## config.mk

```make
export PLATFORM = ihp-sg13g2
export DESIGN_NAME = ram32x4_arbiter_flat
export DESIGN_NICKNAME = d
export VERILOG_FILES = /design/src/rtl/ram32x4_arbiter_pkg.sv /design/src/rtl/ram32x4_arbiter_if.sv /design/src/rtl/ram32x4_arbiter_rr_arbiter.sv /design/src/rtl/ram32x4_arbiter.sv /design/src/flat_wrapper.sv
export SDC_FILE = /design/constraint.sdc
export NUM_CORES = 1
export LEC_CHECK = 0
export BUFFER_PORTS_ARGS = -buffer_cell sg13g2_buf_2
export CAP_MARGIN = 20
export CORE_AREA = 18 18 81 84
export DETAILED_ROUTE_END_ITERATION = 7
export DIE_AREA = 0 0 99 102
export PLACE_DENSITY = 0.79
export SYNTH_ARGS = -nofsm -noshare
export SYNTH_HDL_FRONTEND = slang
export SYNTH_SLANG_ARGS = --single-unit
```

## constraint.sdc

```tcl
create_clock -name CLOCK_50 -period 1.97 [get_ports CLOCK_50]
set_input_delay 0 -clock CLOCK_50 [delete_from_list [all_inputs] [get_ports CLOCK_50]]
set_output_delay 0 -clock CLOCK_50 [all_outputs]
set_load 0.05 [all_outputs]
```

## src/rtl/ram32x4_arbiter_pkg.sv

```systemverilog
// Shared types and defaults for the ram32x4 round-robin arbiter.
// Widths of ram_cmd_t follow the package defaults, which the top uses as its parameter defaults.
package ram32x4_arb_pkg;

  localparam int DEF_ADDR_W = 5;
  localparam int DEF_DATA_W = 4;
  localparam int MAX_REQ    = 4;

  typedef struct packed {
    logic                  we;
    logic [DEF_ADDR_W-1:0] addr;
    logic [DEF_DATA_W-1:0] wdata;
  } ram_cmd_t;

  typedef struct packed {
    logic               valid;
    logic [MAX_REQ-1:0] id;
  } rtag_t;

  typedef enum logic {
    CLEAR = 1'b0,
    RUN   = 1'b1
  } clr_state_t;

endpackage

```

## src/rtl/ram32x4_arbiter_if.sv

```systemverilog
// Requester-side bus of the arbiter: req/ack handshake plus tagged read return.
interface ram32x4_arbiter_if
  import ram32x4_arb_pkg::*;
#(
  parameter int NUM_REQ = 2,
  parameter int ADDR_W  = DEF_ADDR_W,
  parameter int DATA_W  = DEF_DATA_W
);

  logic [NUM_REQ-1:0]        req;
  logic [NUM_REQ-1:0]        req_we;
  logic [NUM_REQ*ADDR_W-1:0] req_addr;
  logic [NUM_REQ*DATA_W-1:0] req_wdata;
  logic [NUM_REQ-1:0]        ack;
  logic [NUM_REQ-1:0]        rvalid;
  logic [DATA_W-1:0]         rdata;
  logic                      init_busy;

  modport master (
    output req, req_we, req_addr, req_wdata,
    input  ack, rvalid, rdata, init_busy
  );

  modport slave (
    input  req, req_we, req_addr, req_wdata,
    output ack, rvalid, rdata, init_busy
  );

endinterface

```

## src/rtl/ram32x4_arbiter_rr_arbiter.sv

```systemverilog
// Round-robin picker: combinational one-hot grant searching upward from a registered pointer.
module rr_arbiter #(
  parameter int NUM_REQ = 2
) (
  input  logic               clk,
  input  logic               rst_n,
  input  logic [NUM_REQ-1:0] i_req,
  input  logic               i_enable,
  output logic [NUM_REQ-1:0] o_grant
);

  localparam int PTR_W = (NUM_REQ > 1) ? $clog2(NUM_REQ) : 1;

  logic [PTR_W-1:0] r_ptr;
  logic [PTR_W-1:0] w_winner;
  logic             w_found;

  always_comb begin
    int idx;
    idx      = 0;
    o_grant  = '0;
    w_winner = '0;
    w_found  = 1'b0;
    for (int k = 0; k < NUM_REQ; k++) begin
      idx = int'(r_ptr) + k;
      if (idx >= NUM_REQ) idx = idx - NUM_REQ;
      if (!w_found && i_enable && i_req[idx]) begin
        w_found      = 1'b1;
        o_grant[idx] = 1'b1;
        w_winner     = PTR_W'(idx);
      end
    end
  end

  // The pointer only moves on a transfer, landing just past the winner.
  always_ff @(posedge clk or negedge rst_n) begin
    if (!rst_n)
      r_ptr <= '0;
    else if (w_found)
      r_ptr <= (w_winner == PTR_W'(NUM_REQ - 1)) ? '0 : w_winner + PTR_W'(1);
  end

endmodule

```

## src/rtl/ram32x4_arbiter.sv

```systemverilog
// Shares one registered-input 32x4 RAM between NUM_REQ requesters with round-robin arbitration.
// Optional RAM clear after reset: define RAM32X4_ARB_INIT_CLEAR_EN.
module ram32x4_arbiter
  import ram32x4_arb_pkg::*;
#(
  parameter int NUM_REQ = 2,
  parameter int ADDR_W  = DEF_ADDR_W,
  parameter int DATA_W  = DEF_DATA_W,
  parameter int RD_LAT  = 1
) (
  input  logic              CLOCK_50,
  input  logic              reset_n,
  ram32x4_arbiter_if.slave  bus,
  output logic [ADDR_W-1:0] ram_address,
  output logic [DATA_W-1:0] ram_data,
  output logic              ram_wren,
  input  logic [DATA_W-1:0] ram_q
);

  logic [NUM_REQ-1:0] w_grant;
  logic               w_xfer;
  logic               w_initBusy;
  logic               w_arbEn;
  logic [ADDR_W-1:0]  w_clrAddr;
  ram_cmd_t           w_cmd;

  logic [ADDR_W-1:0]  r_ramAddr;
  logic [DATA_W-1:0]  r_ramData;
  logic               r_ramWren;
  rtag_t              r_tagPipe [RD_LAT+1];
  logic [NUM_REQ-1:0] r_rvalid;
  logic [DATA_W-1:0]  r_rdata;

`ifdef RAM32X4_ARB_INIT_CLEAR_EN
  clr_state_t        r_state;
  clr_state_t        w_nextState;
  logic [ADDR_W-1:0] r_clrCnt;

  always_ff @(posedge CLOCK_50 or negedge reset_n) begin
    if (!reset_n) r_state <= CLEAR;
    else          r_state <= w_nextState;
  end

  always_comb begin
    w_nextState = r_state;
    if (r_state == CLEAR && (&r_clrCnt)) w_nextState = RUN;
  end

  always_comb begin
    w_initBusy = (r_state == CLEAR);
  end

  always_ff @(posedge CLOCK_50 or negedge reset_n) begin
    if (!reset_n)        r_clrCnt <= '0;
    else if (w_initBusy) r_clrCnt <= r_clrCnt + ADDR_W'(1);
  end

  assign w_clrAddr = r_clrCnt;
`else
  assign w_initBusy = 1'b0;
  assign w_clrAddr  = '0;
`endif

  assign w_arbEn = ~w_initBusy;

  rr_arbiter #(.NUM_REQ(NUM_REQ)) u_arb (
    .clk      (CLOCK_50),
    .rst_n    (reset_n),
    .i_req    (bus.req),
    .i_enable (w_arbEn),
    .o_grant  (w_grant)
  );

  assign w_xfer = |(bus.req & w_grant);

  always_comb begin
    w_cmd = '0;
    for (int i = 0; i < NUM_REQ; i++) begin
      if (w_grant[i]) begin
        w_cmd.we    = bus.req_we[i];
        w_cmd.addr  = bus.req_addr[i*ADDR_W +: ADDR_W];
        w_cmd.wdata = bus.req_wdata[i*DATA_W +: DATA_W];
      end
    end
  end

  // Clear writes own the RAM port while busy; otherwise the winner is issued for one cycle.
  always_ff @(posedge CLOCK_50 or negedge reset_n) begin
    if (!reset_n) begin
      r_ramAddr <= '0;
      r_ramData <= '0;
      r_ramWren <= 1'b0;
    end else if (w_initBusy) begin
      r_ramAddr <= w_clrAddr;
      r_ramData <= '0;
      r_ramWren <= 1'b1;
    end else if (w_xfer) begin
      r_ramAddr <= w_cmd.addr;
      r_ramData <= w_cmd.wdata;
      r_ramWren <= w_cmd.we;
    end else begin
      r_ramWren <= 1'b0;
    end
  end

  always_ff @(posedge CLOCK_50 or negedge reset_n) begin
    if (!reset_n) begin
      for (int i = 0; i <= RD_LAT; i++) r_tagPipe[i] <= '0;
      r_rvalid <= '0;
      r_rdata  <= '0;
    end else begin
      r_tagPipe[0] <= rtag_t'{valid: w_xfer & ~w_cmd.we, id: MAX_REQ'(w_grant)};
      for (int i = 1; i <= RD_LAT; i++) r_tagPipe[i] <= r_tagPipe[i-1];
      if (r_tagPipe[RD_LAT].valid) begin
        r_rvalid <= NUM_REQ'(r_tagPipe[RD_LAT].id);
        r_rdata  <= ram_q;
      end else begin
        r_rvalid <= '0;
      end
    end
  end

  assign bus.ack       = w_grant;
  assign bus.rvalid    = r_rvalid;
  assign bus.rdata     = r_rdata;
  assign bus.init_busy = w_initBusy;
  assign ram_address   = r_ramAddr;
  assign ram_data      = r_ramData;
  assign ram_wren      = r_ramWren;

endmodule

```

## src/flat_wrapper.sv

```systemverilog
// flat-port wrapper written by rule: the top's interface ports become plain ports
module ram32x4_arbiter_flat import ram32x4_arb_pkg::*;
#(
  parameter int NUM_REQ = 2,
  parameter int ADDR_W  = DEF_ADDR_W,
  parameter int DATA_W  = DEF_DATA_W,
  parameter int RD_LAT  = 1
)
  (CLOCK_50, reset_n, ram_address, ram_data, ram_wren, ram_q, bus_req, bus_req_we, bus_req_addr, bus_req_wdata, bus_ack, bus_rvalid, bus_rdata, bus_init_busy);
  ram32x4_arbiter_if #(.NUM_REQ(NUM_REQ), .ADDR_W(ADDR_W), .DATA_W(DATA_W)) bus_i ();
  input  logic CLOCK_50;
  input  logic reset_n;
  output logic [ADDR_W-1:0] ram_address;
  output logic [DATA_W-1:0] ram_data;
  output logic ram_wren;
  input  logic [DATA_W-1:0] ram_q;
  input wire logic [$bits(bus_i.req)-1:0] bus_req;
  input wire logic [$bits(bus_i.req_we)-1:0] bus_req_we;
  input wire logic [$bits(bus_i.req_addr)-1:0] bus_req_addr;
  input wire logic [$bits(bus_i.req_wdata)-1:0] bus_req_wdata;
  output wire logic [$bits(bus_i.ack)-1:0] bus_ack;
  output wire logic [$bits(bus_i.rvalid)-1:0] bus_rvalid;
  output wire logic [$bits(bus_i.rdata)-1:0] bus_rdata;
  output wire logic [$bits(bus_i.init_busy)-1:0] bus_init_busy;
  assign bus_i.req = bus_req;
  assign bus_i.req_we = bus_req_we;
  assign bus_i.req_addr = bus_req_addr;
  assign bus_i.req_wdata = bus_req_wdata;
  assign bus_ack = bus_i.ack;
  assign bus_rvalid = bus_i.rvalid;
  assign bus_rdata = bus_i.rdata;
  assign bus_init_busy = bus_i.init_busy;
  ram32x4_arbiter #(.NUM_REQ(NUM_REQ), .ADDR_W(ADDR_W), .DATA_W(DATA_W), .RD_LAT(RD_LAT)) u_core (.CLOCK_50(CLOCK_50), .reset_n(reset_n), .bus(bus_i), .ram_address(ram_address), .ram_data(ram_data), .ram_wren(ram_wren), .ram_q(ram_q));
endmodule
```

==> out/results.env, run 1 <==
DIE_X_UM=99
FINALSETUPVIOLATIONS=0
SWITCHINGPOWER_mW=0.243
SHARE_COMB_OF_TOTAL_POWER_PCT=21.6
DETAILEDROUTE.FIRSTPASSITERATIONCOUNT=4
PEAKVDDDROP_mV=3.20
RR_WORST_DEPTH=5
HOLD_PATH.STARTPOINT='ram_q[0]'
YS_SEQ_AREA_SHARE_PCT=67.1
POWER.TOTAL_mW=1.08
GRT_ANTENNA_BEFORE_REPAIR=0
WORST-ENDPOINT-REQUIRED_NS=2.05
SETUP.WORST_PATH.END_CLASS='register'
PATH_CELLS='nand2_2 > and2_1 > buf_1 > a221oi_1 > dlygate4sd3_1'
ROUTE.DETAILED.VIAS_PER_INST=5.30
PLACE_CONGESTION=0.515
TOP_CELL_TYPE_BY_TOTAL_AREA_AFTER_SYNTHESIS='sg13g2_dfrbpq_1'
SETUP.WORST_PATH.START_CLASS='register'
SYN2LAYOUT_AREA_GROWTH_PCT=51.1
PLACEDINSTANCEAREA_UM2=2090
DRTANTENNAVIOLNETS=0
POWER-PER-CELL-AREA_nW_PER_UM2=426
REG2REG_SETUP_SLACK_NS=0.65
CTSLONGESTPATHBUFFERS=2
HIGHEST_CLOCK_RATE_GHz=0.758
WORST_EP_ARRIVAL_TIME_NS=1.40
CRITICAL_PATH.SLOWEST_CELL='sg13g2_dlygate4sd3_1'
TOTAL_GLOBAL_ROUTING_TRACK_UTILIZATION_PCT=5.84
CRIT_PATH_MAX_INCR_DELAY_NS=0.41
WORST_HOLD_SLACK_ACROSS_ALL_ENDPOINTS_NS=0.0107
DRT_WL_TOTAL_UM=4140
TIMING.HOLD.WORST_PATH_DEPTH=2
POWER.SHARE.SWITCHING_PCT=22.5
DPL.HPWL_UM=2870
NUMPORTBUFFERS=45
NUM-NETS-FINAL=190
FINISH.INSTANCE_AREA_UM2=2540
CRITICAL_PATH_DEPTH_IN_CELLS=5
NUMBER_OF_MAX_FANOUT_VIOLATIONS_IN_THE_FINAL_REPORT=0
SYNTH.YOSYS.WARNINGS=1
FINALHOLDVIOLATIONS=0
FINAL.MIN_CLOCK_PERIOD_NS=1.32
SKEW_NS=0.00997
NUM_ANTENNA_CELLS=0
SEQUENTIAL_STANDARD_CELL_AREA_UM2=1130
CTS_RESIZED=0
INITIAL_DETAILED_ROUTING_VIOLATION_COUNT=53
FILL_CELLS=191
CAP_VIOLATIONS=0
LEAKAGE_POWER_nW=114
CELL_COUNT_AFTER_PLACEMENT=131
ROUTE.DETAILED.WL_PER_INST_UM=25.7
DIE_H_UM=102
TAP-CELL-COUNT=0
HOLD-PATH-ENDPOINT='u_core.bus.rdata[0]'
WORST_PIN_SLEW_NS=0.217
YS_FF_LATCH=23
CLK-INSERTION-DELAY-LATE_NS=0.20
WORSTSETUPPATHTYPE='reg -> reg'
FINAL-INSTANCE-COUNT-EXCL-FILL=161
SYNTH_CELLS=84
CP_BUF_INV_COUNT=2
OUTCOME='finished clean'
MULTI_INPUT_COMB_AREA_UM2=399
WORSTHOLDPATHTYPE='in -> reg'
GRT-OVFL-TOTAL=0
FINALWORSTSETUPSLACK_NS=0.652
CTS.ROOT.BUFFER_CELL='sg13g2_buf_2'
GLOBAL_ROUTE_WIRE_LENGTH_BEFORE_REPAIR_UM=6240
FINAL_LAYOUT_SIZE_SUFFIX_GT1_SHARE_PCT=32.3
GRT_MAX_DEGREE=9
SYNTH_CELL_TYPES=19
NUM_VIAS=854
SHARE_SEQ_OF_TOTAL_POWER_PCT=64.8
DRC=0
LAYOUT.CORE_UTILIZATION_PCT=63.3
SYN_NETS=112
INTERNAL_POWER_mW=0.838
CORE.ROWCOUNT=17
PLACEABLECOREAREA_UM2=4010
CRIT-REG2REG-CAPTURE='u_core.ram_address[1]'
PLACE_WORST_SETUP_SLACK_NS=1.06
SYNTH.AREA.TOP_CELLS='sg13g2_dfrbpq_1, sg13g2_a221oi_1, sg13g2_inv_1, sg13g2_mux2_1, sg13g2_nor2_1'
REGTOREGSTARTPOINT='u_core.u_arb.r_ptr'
FRACTION_OF_SYNTHESIZED_CELL_AREA_TAKEN_BY_THE_TOP_AREA_CELL_TYPE_PCT=67.1
P_CLK_SHARE_PCT=13.6
FIN_SETUP_TNS_NS=0
IO_PINS=47
SLEW_VIOL_FINAL=0
CTS-BUFFERS-INSERTED=5
START_UTIL_PCT=41.9
CRITPATHMAXFANOUT=8
FINAL_MIN_PERIOD_OVER_CLOCK_PERIOD_PCT=66.9
CTS_TREE='done'
CTS.SINKS=23
SYN_AREA_UM2=1680
SYN_AREA_PER_CELL_UM2=20.0
VIA_COUNT_OF_THE_FIRST_GLOBAL_ROUTING_PASS=878
CPLARGESTDELAYFAMILY='buffers and inverters'
DIE_FOOTPRINT_UM2=10100
PATH_CLK_SLEW_NS=0.06
GRT_SETUP_UNREPAIRED='false'
CTS_SETUP_BUFFERS=0
CLOCK_TREE.HTREE_LEVEL_COUNT=2
TIMING.MAX_SLEW.REL_SLACK_PCT=91.3
-- what timing repair did --
action,in CTS,in global routing
hold endpoints to repair,13,3
endpoints found under the setup margin,0,0
hold buffers,20,4
-- layer usage --
metal / global-route usage [%] / up-vias / wire length (um)
Metal1: - / 442 / -
Metal2: 16.8 / 391 / 2450
Metal3: 7.51 / 21 / 1570
Metal4: 0 / 0 / 124
Metal5: 0 / - / 0
-- flip-flops by register name, indices dropped and copies added (netlist names) --
register	count
u_core.r_tagPipe	6
u_core.ram_address	5
u_core.bus.rdata	4
u_core.ram_data	4
u_core.bus.rvalid	2
u_core.ram_wren	1
u_core.u_arb.r_ptr	1
-- worst max-delay path by stage --
stage                  startpoint                    end  slack (ns)
2_1_floorplan  u_core.u_arb.r_ptr  u_core.ram_address[0]        1.23
3_5_place_dp   u_core.u_arb.r_ptr  u_core.ram_address[3]        1.06
6_report       u_core.u_arb.r_ptr  u_core.ram_address[1]        0.65
3_3_place_gp   u_core.u_arb.r_ptr  u_core.ram_address[0]        1.16
4_1_cts        u_core.u_arb.r_ptr     u_core.ram_data[2]        0.71
5_1_grt        u_core.u_arb.r_ptr  u_core.ram_address[0]        0.57
-- logic make-up (layout without fill, tap and decap cells) --
| group | count (synthesis) | in the layout | synth area share (%) |
|---|---|---|---|
| and+or+nand+nor | 19 | 19 | 9.51 |
| muxes | 4 | 4 | 4.32 |
| other | 1 | 1 | 0.432 |
| AOI/OAI and AO/OA | 13 | 13 | 9.95 |
| DFF | 23 | 23 | 67.1 |
| buffers and inverters | 24 | 101 | 8.65 |
-- power groups by stage --
stage / sequential, mW / combinational [mW] / clock [mW]
CTS: 0.701 / 0.226 / 0.147
global route: 0.704 / 0.248 / 0.167
detailed placement: 0.711 / 0.188 / 0
global placement: 0.708 / 0.185 / 0
floorplan: 0.778 / 0.0480 / 0
finish: 0.701 / 0.234 / 0.147
-- placed cells by master, fill, tap and decap left out --
cell	count
sg13g2_nand2_1	1
sg13g2_nand3b_1	1
sg13g2_a221oi_1	9
sg13g2_buf_1	5
sg13g2_dlygate4sd3_1	24
sg13g2_o21ai_1	3
sg13g2_nor2_1	9
sg13g2_inv_2	1
sg13g2_nand2b_1	1
sg13g2_nand3_1	1
sg13g2_inv_1	21
sg13g2_nor2b_1	1
sg13g2_a21oi_1	1
sg13g2_mux2_1	4
sg13g2_and2_1	3
sg13g2_tielo	1
sg13g2_nand2_2	1
sg13g2_dfrbpq_1	23
sg13g2_buf_2	50
sg13g2_or2_1	1
-- cells in the mapped netlist (all sizes together) --
cell type  instances
dfrbpq            23
inv               21
a221oi             9
nor2               9
mux2               4
and2               3
buf                3
o21ai              3
nand2              2
a21oi              1
nand2b             1
nand3              1
nand3b             1
nor2b              1
or2                1
tielo              1
-- cell type report --
class	count	area share [%]
clock buffers	5	1.79
clock inverters	1	0.215
inverters	21	4.58
multi-input cells	36	15.7
flip-flops and latches	23	44.4
tie cells	1	0.286
repair buffers	74	33.0
Power figures use the tool's default switching activity.
==> run 2, diff against run 1 <==
--- a/config.mk
+++ b/config.mk
@@ -7,10 +7,9 @@
 export LEC_CHECK = 0
 export BUFFER_PORTS_ARGS = -buffer_cell sg13g2_buf_2
 export CAP_MARGIN = 20
-export CORE_AREA = 18 18 81 84
+export CORE_UTILIZATION = 42
 export DETAILED_ROUTE_END_ITERATION = 7
-export DIE_AREA = 0 0 99 102
-export PLACE_DENSITY = 0.79
+export PLACE_DENSITY = 0.8
 export SYNTH_ARGS = -nofsm -noshare
 export SYNTH_HDL_FRONTEND = slang
 export SYNTH_SLANG_ARGS = --single-unit
==> constraint.sdc (replaced) <==
create_clock -name CLOCK_50 -period 1.12 [get_ports CLOCK_50]
set_input_delay 0 -clock CLOCK_50 [delete_from_list [all_inputs] [get_ports CLOCK_50]]
set_output_delay 0 -clock CLOCK_50 [all_outputs]
set_load 0.05 [all_outputs]
==> out/results.env, run 2 (same netlist as run 1, synthesis figures left out) <==
INITIAL_DETAILED_ROUTING_VIOLATION_COUNT=43  # -19%
DPL.HPWL_UM=2800  # -2.6%
FINALSETUPVIOLATIONS=0  # unchanged
POWER.TOTAL_mW=1.88  # +74%
TIMING.MAX_SLEW.REL_SLACK_PCT=92.4  # +1.0 points
WL_METAL2_UM=2520  # +3.2%
FINAL_LAYOUT_SIZE_SUFFIX_GT1_SHARE_PCT=34.0  # +1.7 points
FILL_CELLS=180  # -5.8%
OUTCOME='finished clean'
HIGHEST_CLOCK_RATE_GHz=0.928  # +22%
DIE_FOOTPRINT_UM2=9650  # -4.5%
NUMBER_OF_MAX_FANOUT_VIOLATIONS_IN_THE_FINAL_REPORT=0  # unchanged
SETUP.WORST_PATH.START_CLASS='register'
VIA_COUNT_OF_THE_FIRST_GLOBAL_ROUTING_PASS=867  # -1.3%
PLACE_WORST_SETUP_SLACK_NS=0.246  # -0.818 ns
TOTAL_GLOBAL_ROUTING_TRACK_UTILIZATION_PCT=5.92  # +0.084 points
GRT_ANTENNA_BEFORE_REPAIR=0  # unchanged
TAP-CELL-COUNT=0  # unchanged
PATH_CELLS='nand2_2 > and2_2 > a221oi_1 > dlygate4sd3_1'
GLOBAL_ROUTE_WIRE_LENGTH_BEFORE_REPAIR_UM=5950  # -4.7%
CP_BUF_INV_COUNT=1  # -1
CLK-INSERTION-DELAY-LATE_NS=0.20  # about the same
WL_METAL3_UM=1350  # -14%
DRTANTENNAVIOLNETS=0  # unchanged
FINALWORSTSETUPSLACK_NS=0.0424  # -0.609 ns
PLACE_CONGESTION=0.532  # +3.3%
FINALHOLDVIOLATIONS=0  # unchanged
SKEW_NS=0.00348  # -0.00649 ns
PLACEDINSTANCEAREA_UM2=2090  # unchanged
PLACEABLECOREAREA_UM2=3800  # -5.2%
ROUTE.DETAILED.VIAS_PER_INST=5.09  # -4.1%
CRIT_PATH_MAX_INCR_DELAY_NS=0.40  # about the same
SYN2LAYOUT_AREA_GROWTH_PCT=52.4
FIN_SETUP_TNS_NS=0  # unchanged
CELL_COUNT_AFTER_PLACEMENT=131  # unchanged
WORSTSETUPPATHTYPE='reg -> reg'
NUM_ANTENNA_CELLS=0  # unchanged
FINAL_MIN_PERIOD_OVER_CLOCK_PERIOD_PCT=96.2  # +29 points
WORST-ENDPOINT-REQUIRED_NS=1.21  # -0.84 ns
CORE.ROWCOUNT=16  # -1
LAYOUT_COMMONEST_CELL='sg13g2_buf_2'
CTS-BUFFERS-INSERTED=5  # unchanged
ROUTE.DETAILED.WL_PER_INST_UM=24.7  # -4.0%
FINAL.MIN_CLOCK_PERIOD_NS=1.08  # -0.241 ns
CTSLONGESTPATHBUFFERS=2  # unchanged
START_UTIL_PCT=44.1  # +2.3 points
WORST_HOLD_SLACK_ACROSS_ALL_ENDPOINTS_NS=0.00159  # -0.00910 ns
LEAKAGE_POWER_nW=99.5  # -13%
GRT-OVFL-TOTAL=0  # unchanged
MOSTFREQUENTLAYOUTCELLS='sg13g2_buf_2, sg13g2_dlygate4sd3_1, sg13g2_dfrbpq_1'
WORST_EP_ARRIVAL_TIME_NS=1.16  # -0.24 ns
WORST_PIN_SLEW_NS=0.191  # -0.0258 ns
DIE_H_UM=98.2  # -3.7%
GRT_MAX_DEGREE=9  # unchanged
WORSTHOLDPATHTYPE='in -> reg'
CAP_VIOLATIONS=0  # unchanged
SETUP.WORST_PATH.END_CLASS='register'
CLOCK_TREE.HTREE_LEVEL_COUNT=2  # unchanged
PATH_CLK_SLEW_NS=0.07  # about the same
DETAILEDROUTE.FIRSTPASSITERATIONCOUNT=4  # unchanged
PEAKVDDDROP_mV=2.50  # -22%
DRT_WL_TOTAL_UM=4000  # -3.4%
CTS.ROOT.BUFFER_CELL='sg13g2_buf_2'
CPLARGESTDELAYFAMILY='buffers and inverters'
FINAL-INSTANCE-COUNT-EXCL-FILL=162  # +0.62%
SLEW_VIOL_FINAL=0  # unchanged
POWER-PER-CELL-AREA_nW_PER_UM2=736  # +73%
LAYOUT.CORE_UTILIZATION_PCT=67.3  # +4.0 points
DIE_X_UM=98.2  # -0.79%
MAX_FLOP_REGISTER='u_core.r_tagPipe'
DRC=0  # unchanged
CTS_TREE='done'
NUMPORTBUFFERS=45  # unchanged
METAL4WIRELENGTH_UM=122  # -1.6%
CTS.SINKS=23  # unchanged
NUM_VIAS=824  # -3.5%
FINISH.INSTANCE_AREA_UM2=2560  # +0.86%
CRITICAL_PATH.SLOWEST_CELL='sg13g2_dlygate4sd3_1'
CTS_SETUP_BUFFERS=0  # unchanged
NUM-NETS-FINAL=191  # +0.53%
LARGEST_REG_FLOPS=6  # unchanged
IO_PINS=47  # unchanged
CRITPATHMAXFANOUT=5  # -3
## run 2: changes by cell type in the layout (fill, tap and decap cells not counted)
| cell | change |
|---|---|
| sg13g2_and2_1 | -1 |
| sg13g2_dfrbpq_2 | +1 |
| sg13g2_dlygate4sd2_1 | +1 |
| sg13g2_nand2_2 | +1 |
| sg13g2_nand2_1 | -1 |
| sg13g2_dfrbpq_1 | -1 |
| sg13g2_and2_2 | +1 |
## run 2: final timing paths
path                                          start                     to  slack, ns  cells past startpoint
worst min-delay path                bus_req_addr[6]  u_core.ram_address[1]      0.002                      3
worst max-delay path             u_core.u_arb.r_ptr     u_core.ram_data[0]       0.04                      4
max in group asynchronous                   reset_n  u_core.ram_address[4]       0.48                      3
worst min register to register  u_core.r_tagPipe[6]    u_core.r_tagPipe[1]       0.21                      0
worst max register to register   u_core.u_arb.r_ptr     u_core.ram_data[0]       0.04                      4
min in group asynchronous                   reset_n    u_core.r_tagPipe[0]       0.38                      2
## run 2: tightest hold or removal path, delay by kind of cell
family                 cells  cell delay (ns)
buffers and inverters      2             0.10
AOI/OAI and AO/OA          1             0.07
## run 2: final cells by class
| cell class | instances | area (um2) | share of cell area [%] |
|---|---|---|---|
| flip-flops and latches | 23 | 1130 | 44.1 |
| repair buffers | 75 | 851 | 33.3 |
| multi-input cells | 36 | 405 | 15.8 |
| inverters | 21 | 116 | 4.54 |
| clock buffers | 5 | 45.4 | 1.77 |
| tie cells | 1 | 7.26 | 0.284 |
| clock inverters | 1 | 5.44 | 0.213 |
## run 2: report_power, final
group | total, mW | switching (mW) | internal, mW
registers | 1.23 | 0.0302 | 1.20
clock network | 0.255 | 0.163 | 0.0919
logic | 0.393 | 0.228 | 0.166
total | 1.88 | 0.421 | 1.46
## run 2: what timing repair did
action,in CTS,in global routing
hold buffers,21,5
setup endpoints to repair,0,3
hold endpoints to repair,11,5
resized for setup,0,4
## run 2: routing by layer
layer   part of all wire (%)  vias up  GRT usage, %
Metal2                    63      355          17.9
Metal4                   3.1        0             0
Metal5                     0        -             0
Metal1                     -      446             -
Metal3                    34       23          7.23
==> run 3, diff against run 2 <==
--- a/config.mk
+++ b/config.mk
@@ -7,9 +7,11 @@
 export LEC_CHECK = 0
 export BUFFER_PORTS_ARGS = -buffer_cell sg13g2_buf_2
 export CAP_MARGIN = 20
-export CORE_UTILIZATION = 42
+export CORE_UTILIZATION = 43
+export CTS_BUF_LIST = sg13g2_buf_8
 export DETAILED_ROUTE_END_ITERATION = 7
-export PLACE_DENSITY = 0.8
+export PLACE_DENSITY = 0.82
+export REMOVE_ABC_BUFFERS = 1
 export SYNTH_ARGS = -nofsm -noshare
 export SYNTH_HDL_FRONTEND = slang
 export SYNTH_SLANG_ARGS = --single-unit
==> out/results.env, run 3 (same netlist as run 1, synthesis figures left out) <==
OUTCOME='finished clean'
CAP_VIOLATIONS=0  # unchanged
DRTANTENNAVIOLNETS=0  # unchanged
DETAILEDROUTE.FIRSTPASSITERATIONCOUNT=4  # unchanged
PLACEABLECOREAREA_UM2=3740  # -1.5%
NUM_VIAS=726  # -12%
WORST_PIN_SLEW_NS=0.241  # +0.0501 ns
GRT_ANTENNA_BEFORE_REPAIR=0  # unchanged
NUM_ANTENNA_CELLS=0  # unchanged
CRIT_START='u_core.u_arb.r_ptr'
CLK-INSERTION-DELAY-LATE_NS=0.14  # -0.06 ns
GRT_SETUP_UNREPAIRED='false'
PATH_CLK_SLEW_NS=0.03  # -0.04 ns
INITIAL_DETAILED_ROUTING_VIOLATION_COUNT=78  # +81%
POWER.SHARE.SWITCHING_PCT=21.3  # -1.1 points
FINALHOLDVIOLATIONS=0  # unchanged
TAP-CELL-COUNT=0  # unchanged
POSTCTSHOLDBUFS=1  # -95%
DIE_H_UM=97.5  # -0.75%
WORST-ENDPOINT-REQUIRED_NS=1.12  # -0.09 ns
TIMING.MAX_SLEW.REL_SLACK_PCT=90.4  # -2.0 points
FINAL-INSTANCE-COUNT-EXCL-FILL=139  # -14%
FINALSETUPVIOLATIONS=0  # unchanged
SHARE_COMB_OF_TOTAL_POWER_PCT=15.9  # -5.0 points
DRT_WL_TOTAL_UM=3530  # -12%
LARGEST_REG_FLOPS=6  # unchanged
INTERNAL_POWER_mW=1.66  # +13%
WORSTSETUPPATHTYPE='reg -> out'
CELL_COUNT_AFTER_PLACEMENT=132  # +0.76%
SYN2LAYOUT_AREA_GROWTH_PCT=33.5
SHARE_SEQ_OF_TOTAL_POWER_PCT=58.9  # -6.7 points
GRT_MAX_DEGREE=9  # unchanged
TOTAL_GLOBAL_ROUTING_TRACK_UTILIZATION_PCT=5.71  # -0.21 points
CTS_RESIZED=0  # unchanged
NUMPORTBUFFERS=45  # unchanged
VIA_COUNT_OF_THE_FIRST_GLOBAL_ROUTING_PASS=748  # -14%
FINAL_LAYOUT_SIZE_SUFFIX_GT1_SHARE_PCT=37.4  # +3.5 points
MOSTFREQUENTLAYOUTCELLS='sg13g2_buf_2, sg13g2_dfrbpq_1, sg13g2_inv_1'
REGTOREGSTARTPOINT='u_core.u_arb.r_ptr'
ROUTE.DETAILED.WL_PER_INST_UM=25.4  # +3.0%
GLOBAL_ROUTE_WIRE_LENGTH_BEFORE_REPAIR_UM=5580  # -6.2%
SKEW_NS=0.00109  # -0.00238 ns
CTS.SINKS=23  # unchanged
CORE.ROWCOUNT=16  # unchanged
START_UTIL_PCT=44.8  # +0.68 points
HIGHEST_CLOCK_RATE_GHz=1.09  # +17%
CRITPATHMAXFANOUT=8  # +3
SWITCHINGPOWER_mW=0.448  # +6.6%
LAYOUT_COMMONEST_CELL='sg13g2_buf_2'
DPL.HPWL_UM=2930  # +4.8%
LAYOUT.CORE_UTILIZATION_PCT=59.8  # -7.4 points
CTS.ROOT.BUFFER_CELL='sg13g2_buf_8'
GRT-OVFL-TOTAL=0  # unchanged
FIN_SETUP_TNS_NS=0  # unchanged
IO_PINS=47  # unchanged
SLEW_VIOL_FINAL=0  # unchanged
NUMBER_OF_MAX_FANOUT_VIOLATIONS_IN_THE_FINAL_REPORT=0  # unchanged
FINAL_MIN_PERIOD_OVER_CLOCK_PERIOD_PCT=82.0  # -14 points
DRC=0  # unchanged
CTS_SETUP_BUFFERS=0  # unchanged
DIE_FOOTPRINT_UM2=9500  # -1.5%
WORST_EP_ARRIVAL_TIME_NS=0.92  # -0.24 ns
WORST_HOLD_SLACK_ACROSS_ALL_ENDPOINTS_NS=0.0358  # +0.0342 ns
HOLD_PATH.STARTPOINT='bus_req_wdata[6]'
P_CLK_SHARE_PCT=25.2  # +12 points
SETUP.WORST_PATH.END_CLASS='output pin'
CTS-BUFFERS-INSERTED=5  # unchanged
WORSTHOLDPATHTYPE='in -> reg'
DIE_X_UM=97.5  # -0.75%
ROUTE.DETAILED.VIAS_PER_INST=5.22  # +2.7%
CLOCK_TREE.HTREE_LEVEL_COUNT=2  # unchanged
LEAKAGE_POWER_nW=106  # +6.1%
PLACE_CONGESTION=0.534  # +0.28%
CTSLONGESTPATHBUFFERS=2  # unchanged
MAX_FLOP_REGISTER='u_core.r_tagPipe'
SETUP.WORST_PATH.START_CLASS='register'
POWER.TOTAL_mW=2.11  # +12%
PEAKVDDDROP_mV=1.68  # -33%
POWER-PER-CELL-AREA_nW_PER_UM2=940  # +28%
NUM-NETS-FINAL=168  # -12%
FINAL.MIN_CLOCK_PERIOD_NS=0.919  # -0.159 ns
CTS_TREE='done'
==> run 3: cell types whose count changed in the layout (fill, tap and decap cells not counted), sizes merged <==
cell,change
buf,+1
dlygate4sd2,-1
dlygate4sd3,-23
==> run 3: final cells by class <==
| class | instances | area [um2] |
|---|---|---|
| clock buffers | 5 | 118 |
| clock inverters | 1 | 5.44 |
| fillers | 213 | 1500 |
| inverters | 21 | 116 |
| multi-input cells | 36 | 399 |
| flip-flops and latches | 23 | 1130 |
| tie cells | 1 | 7.26 |
| repair buffers | 52 | 468 |
==> run 3: final timing paths <==
kind / to / slack [ns] / depth (start not counted)
max: bus_ack[0] / 0.20 / 5
max reg2reg: u_core.ram_address[2] / 0.24 / 4
min reg2reg: u_core.r_tagPipe[4] / 0.19 / 0
min: u_core.ram_data[2] / 0.04 / 3
min in group asynchronous: u_core.bus.rvalid[0] / 0.06 / 1
max in group asynchronous: u_core.ram_address[4] / 0.75 / 2
==> run 3: worst max-delay path, cell delays in order, from the launching register on <==
cell	delay, ns
sg13g2_dfrbpq_1	0.19
sg13g2_nand2_2	0.06
sg13g2_and2_1	0.12
sg13g2_buf_1	0.16
sg13g2_buf_1	0.11
sg13g2_buf_2	0.14
==> run 3: power by group through the flow <==
stage,clock [mW],combinational [mW],sequential [mW]
floorplan,0,0.0799,1.37
finish,0.530,0.334,1.24
global placement,0,0.326,1.24
CTS,0.539,0.337,1.24
global route,0.572,0.358,1.25
detailed placement,0,0.334,1.25
==> run 3: stage by stage <==
stage	area, um2	setup slack, ns
global placement	2100	0.316
CTS	2240	0.187
detailed placement	2100	0.249
floorplan	1650	0.278
global route	2240	0.115
finish	2240	0.201
==> run 3: layer usage <==
| metal | global-route usage, % | wire [um] | vias up |
|---|---|---|---|
| Metal1 | - | - | 399 |
| Metal2 | 17.1 | 2090 | 307 |
| Metal3 | 7.15 | 1270 | 20 |
| Metal4 | 0 | 168 | 0 |
| Metal5 | 0 | 0 | - |
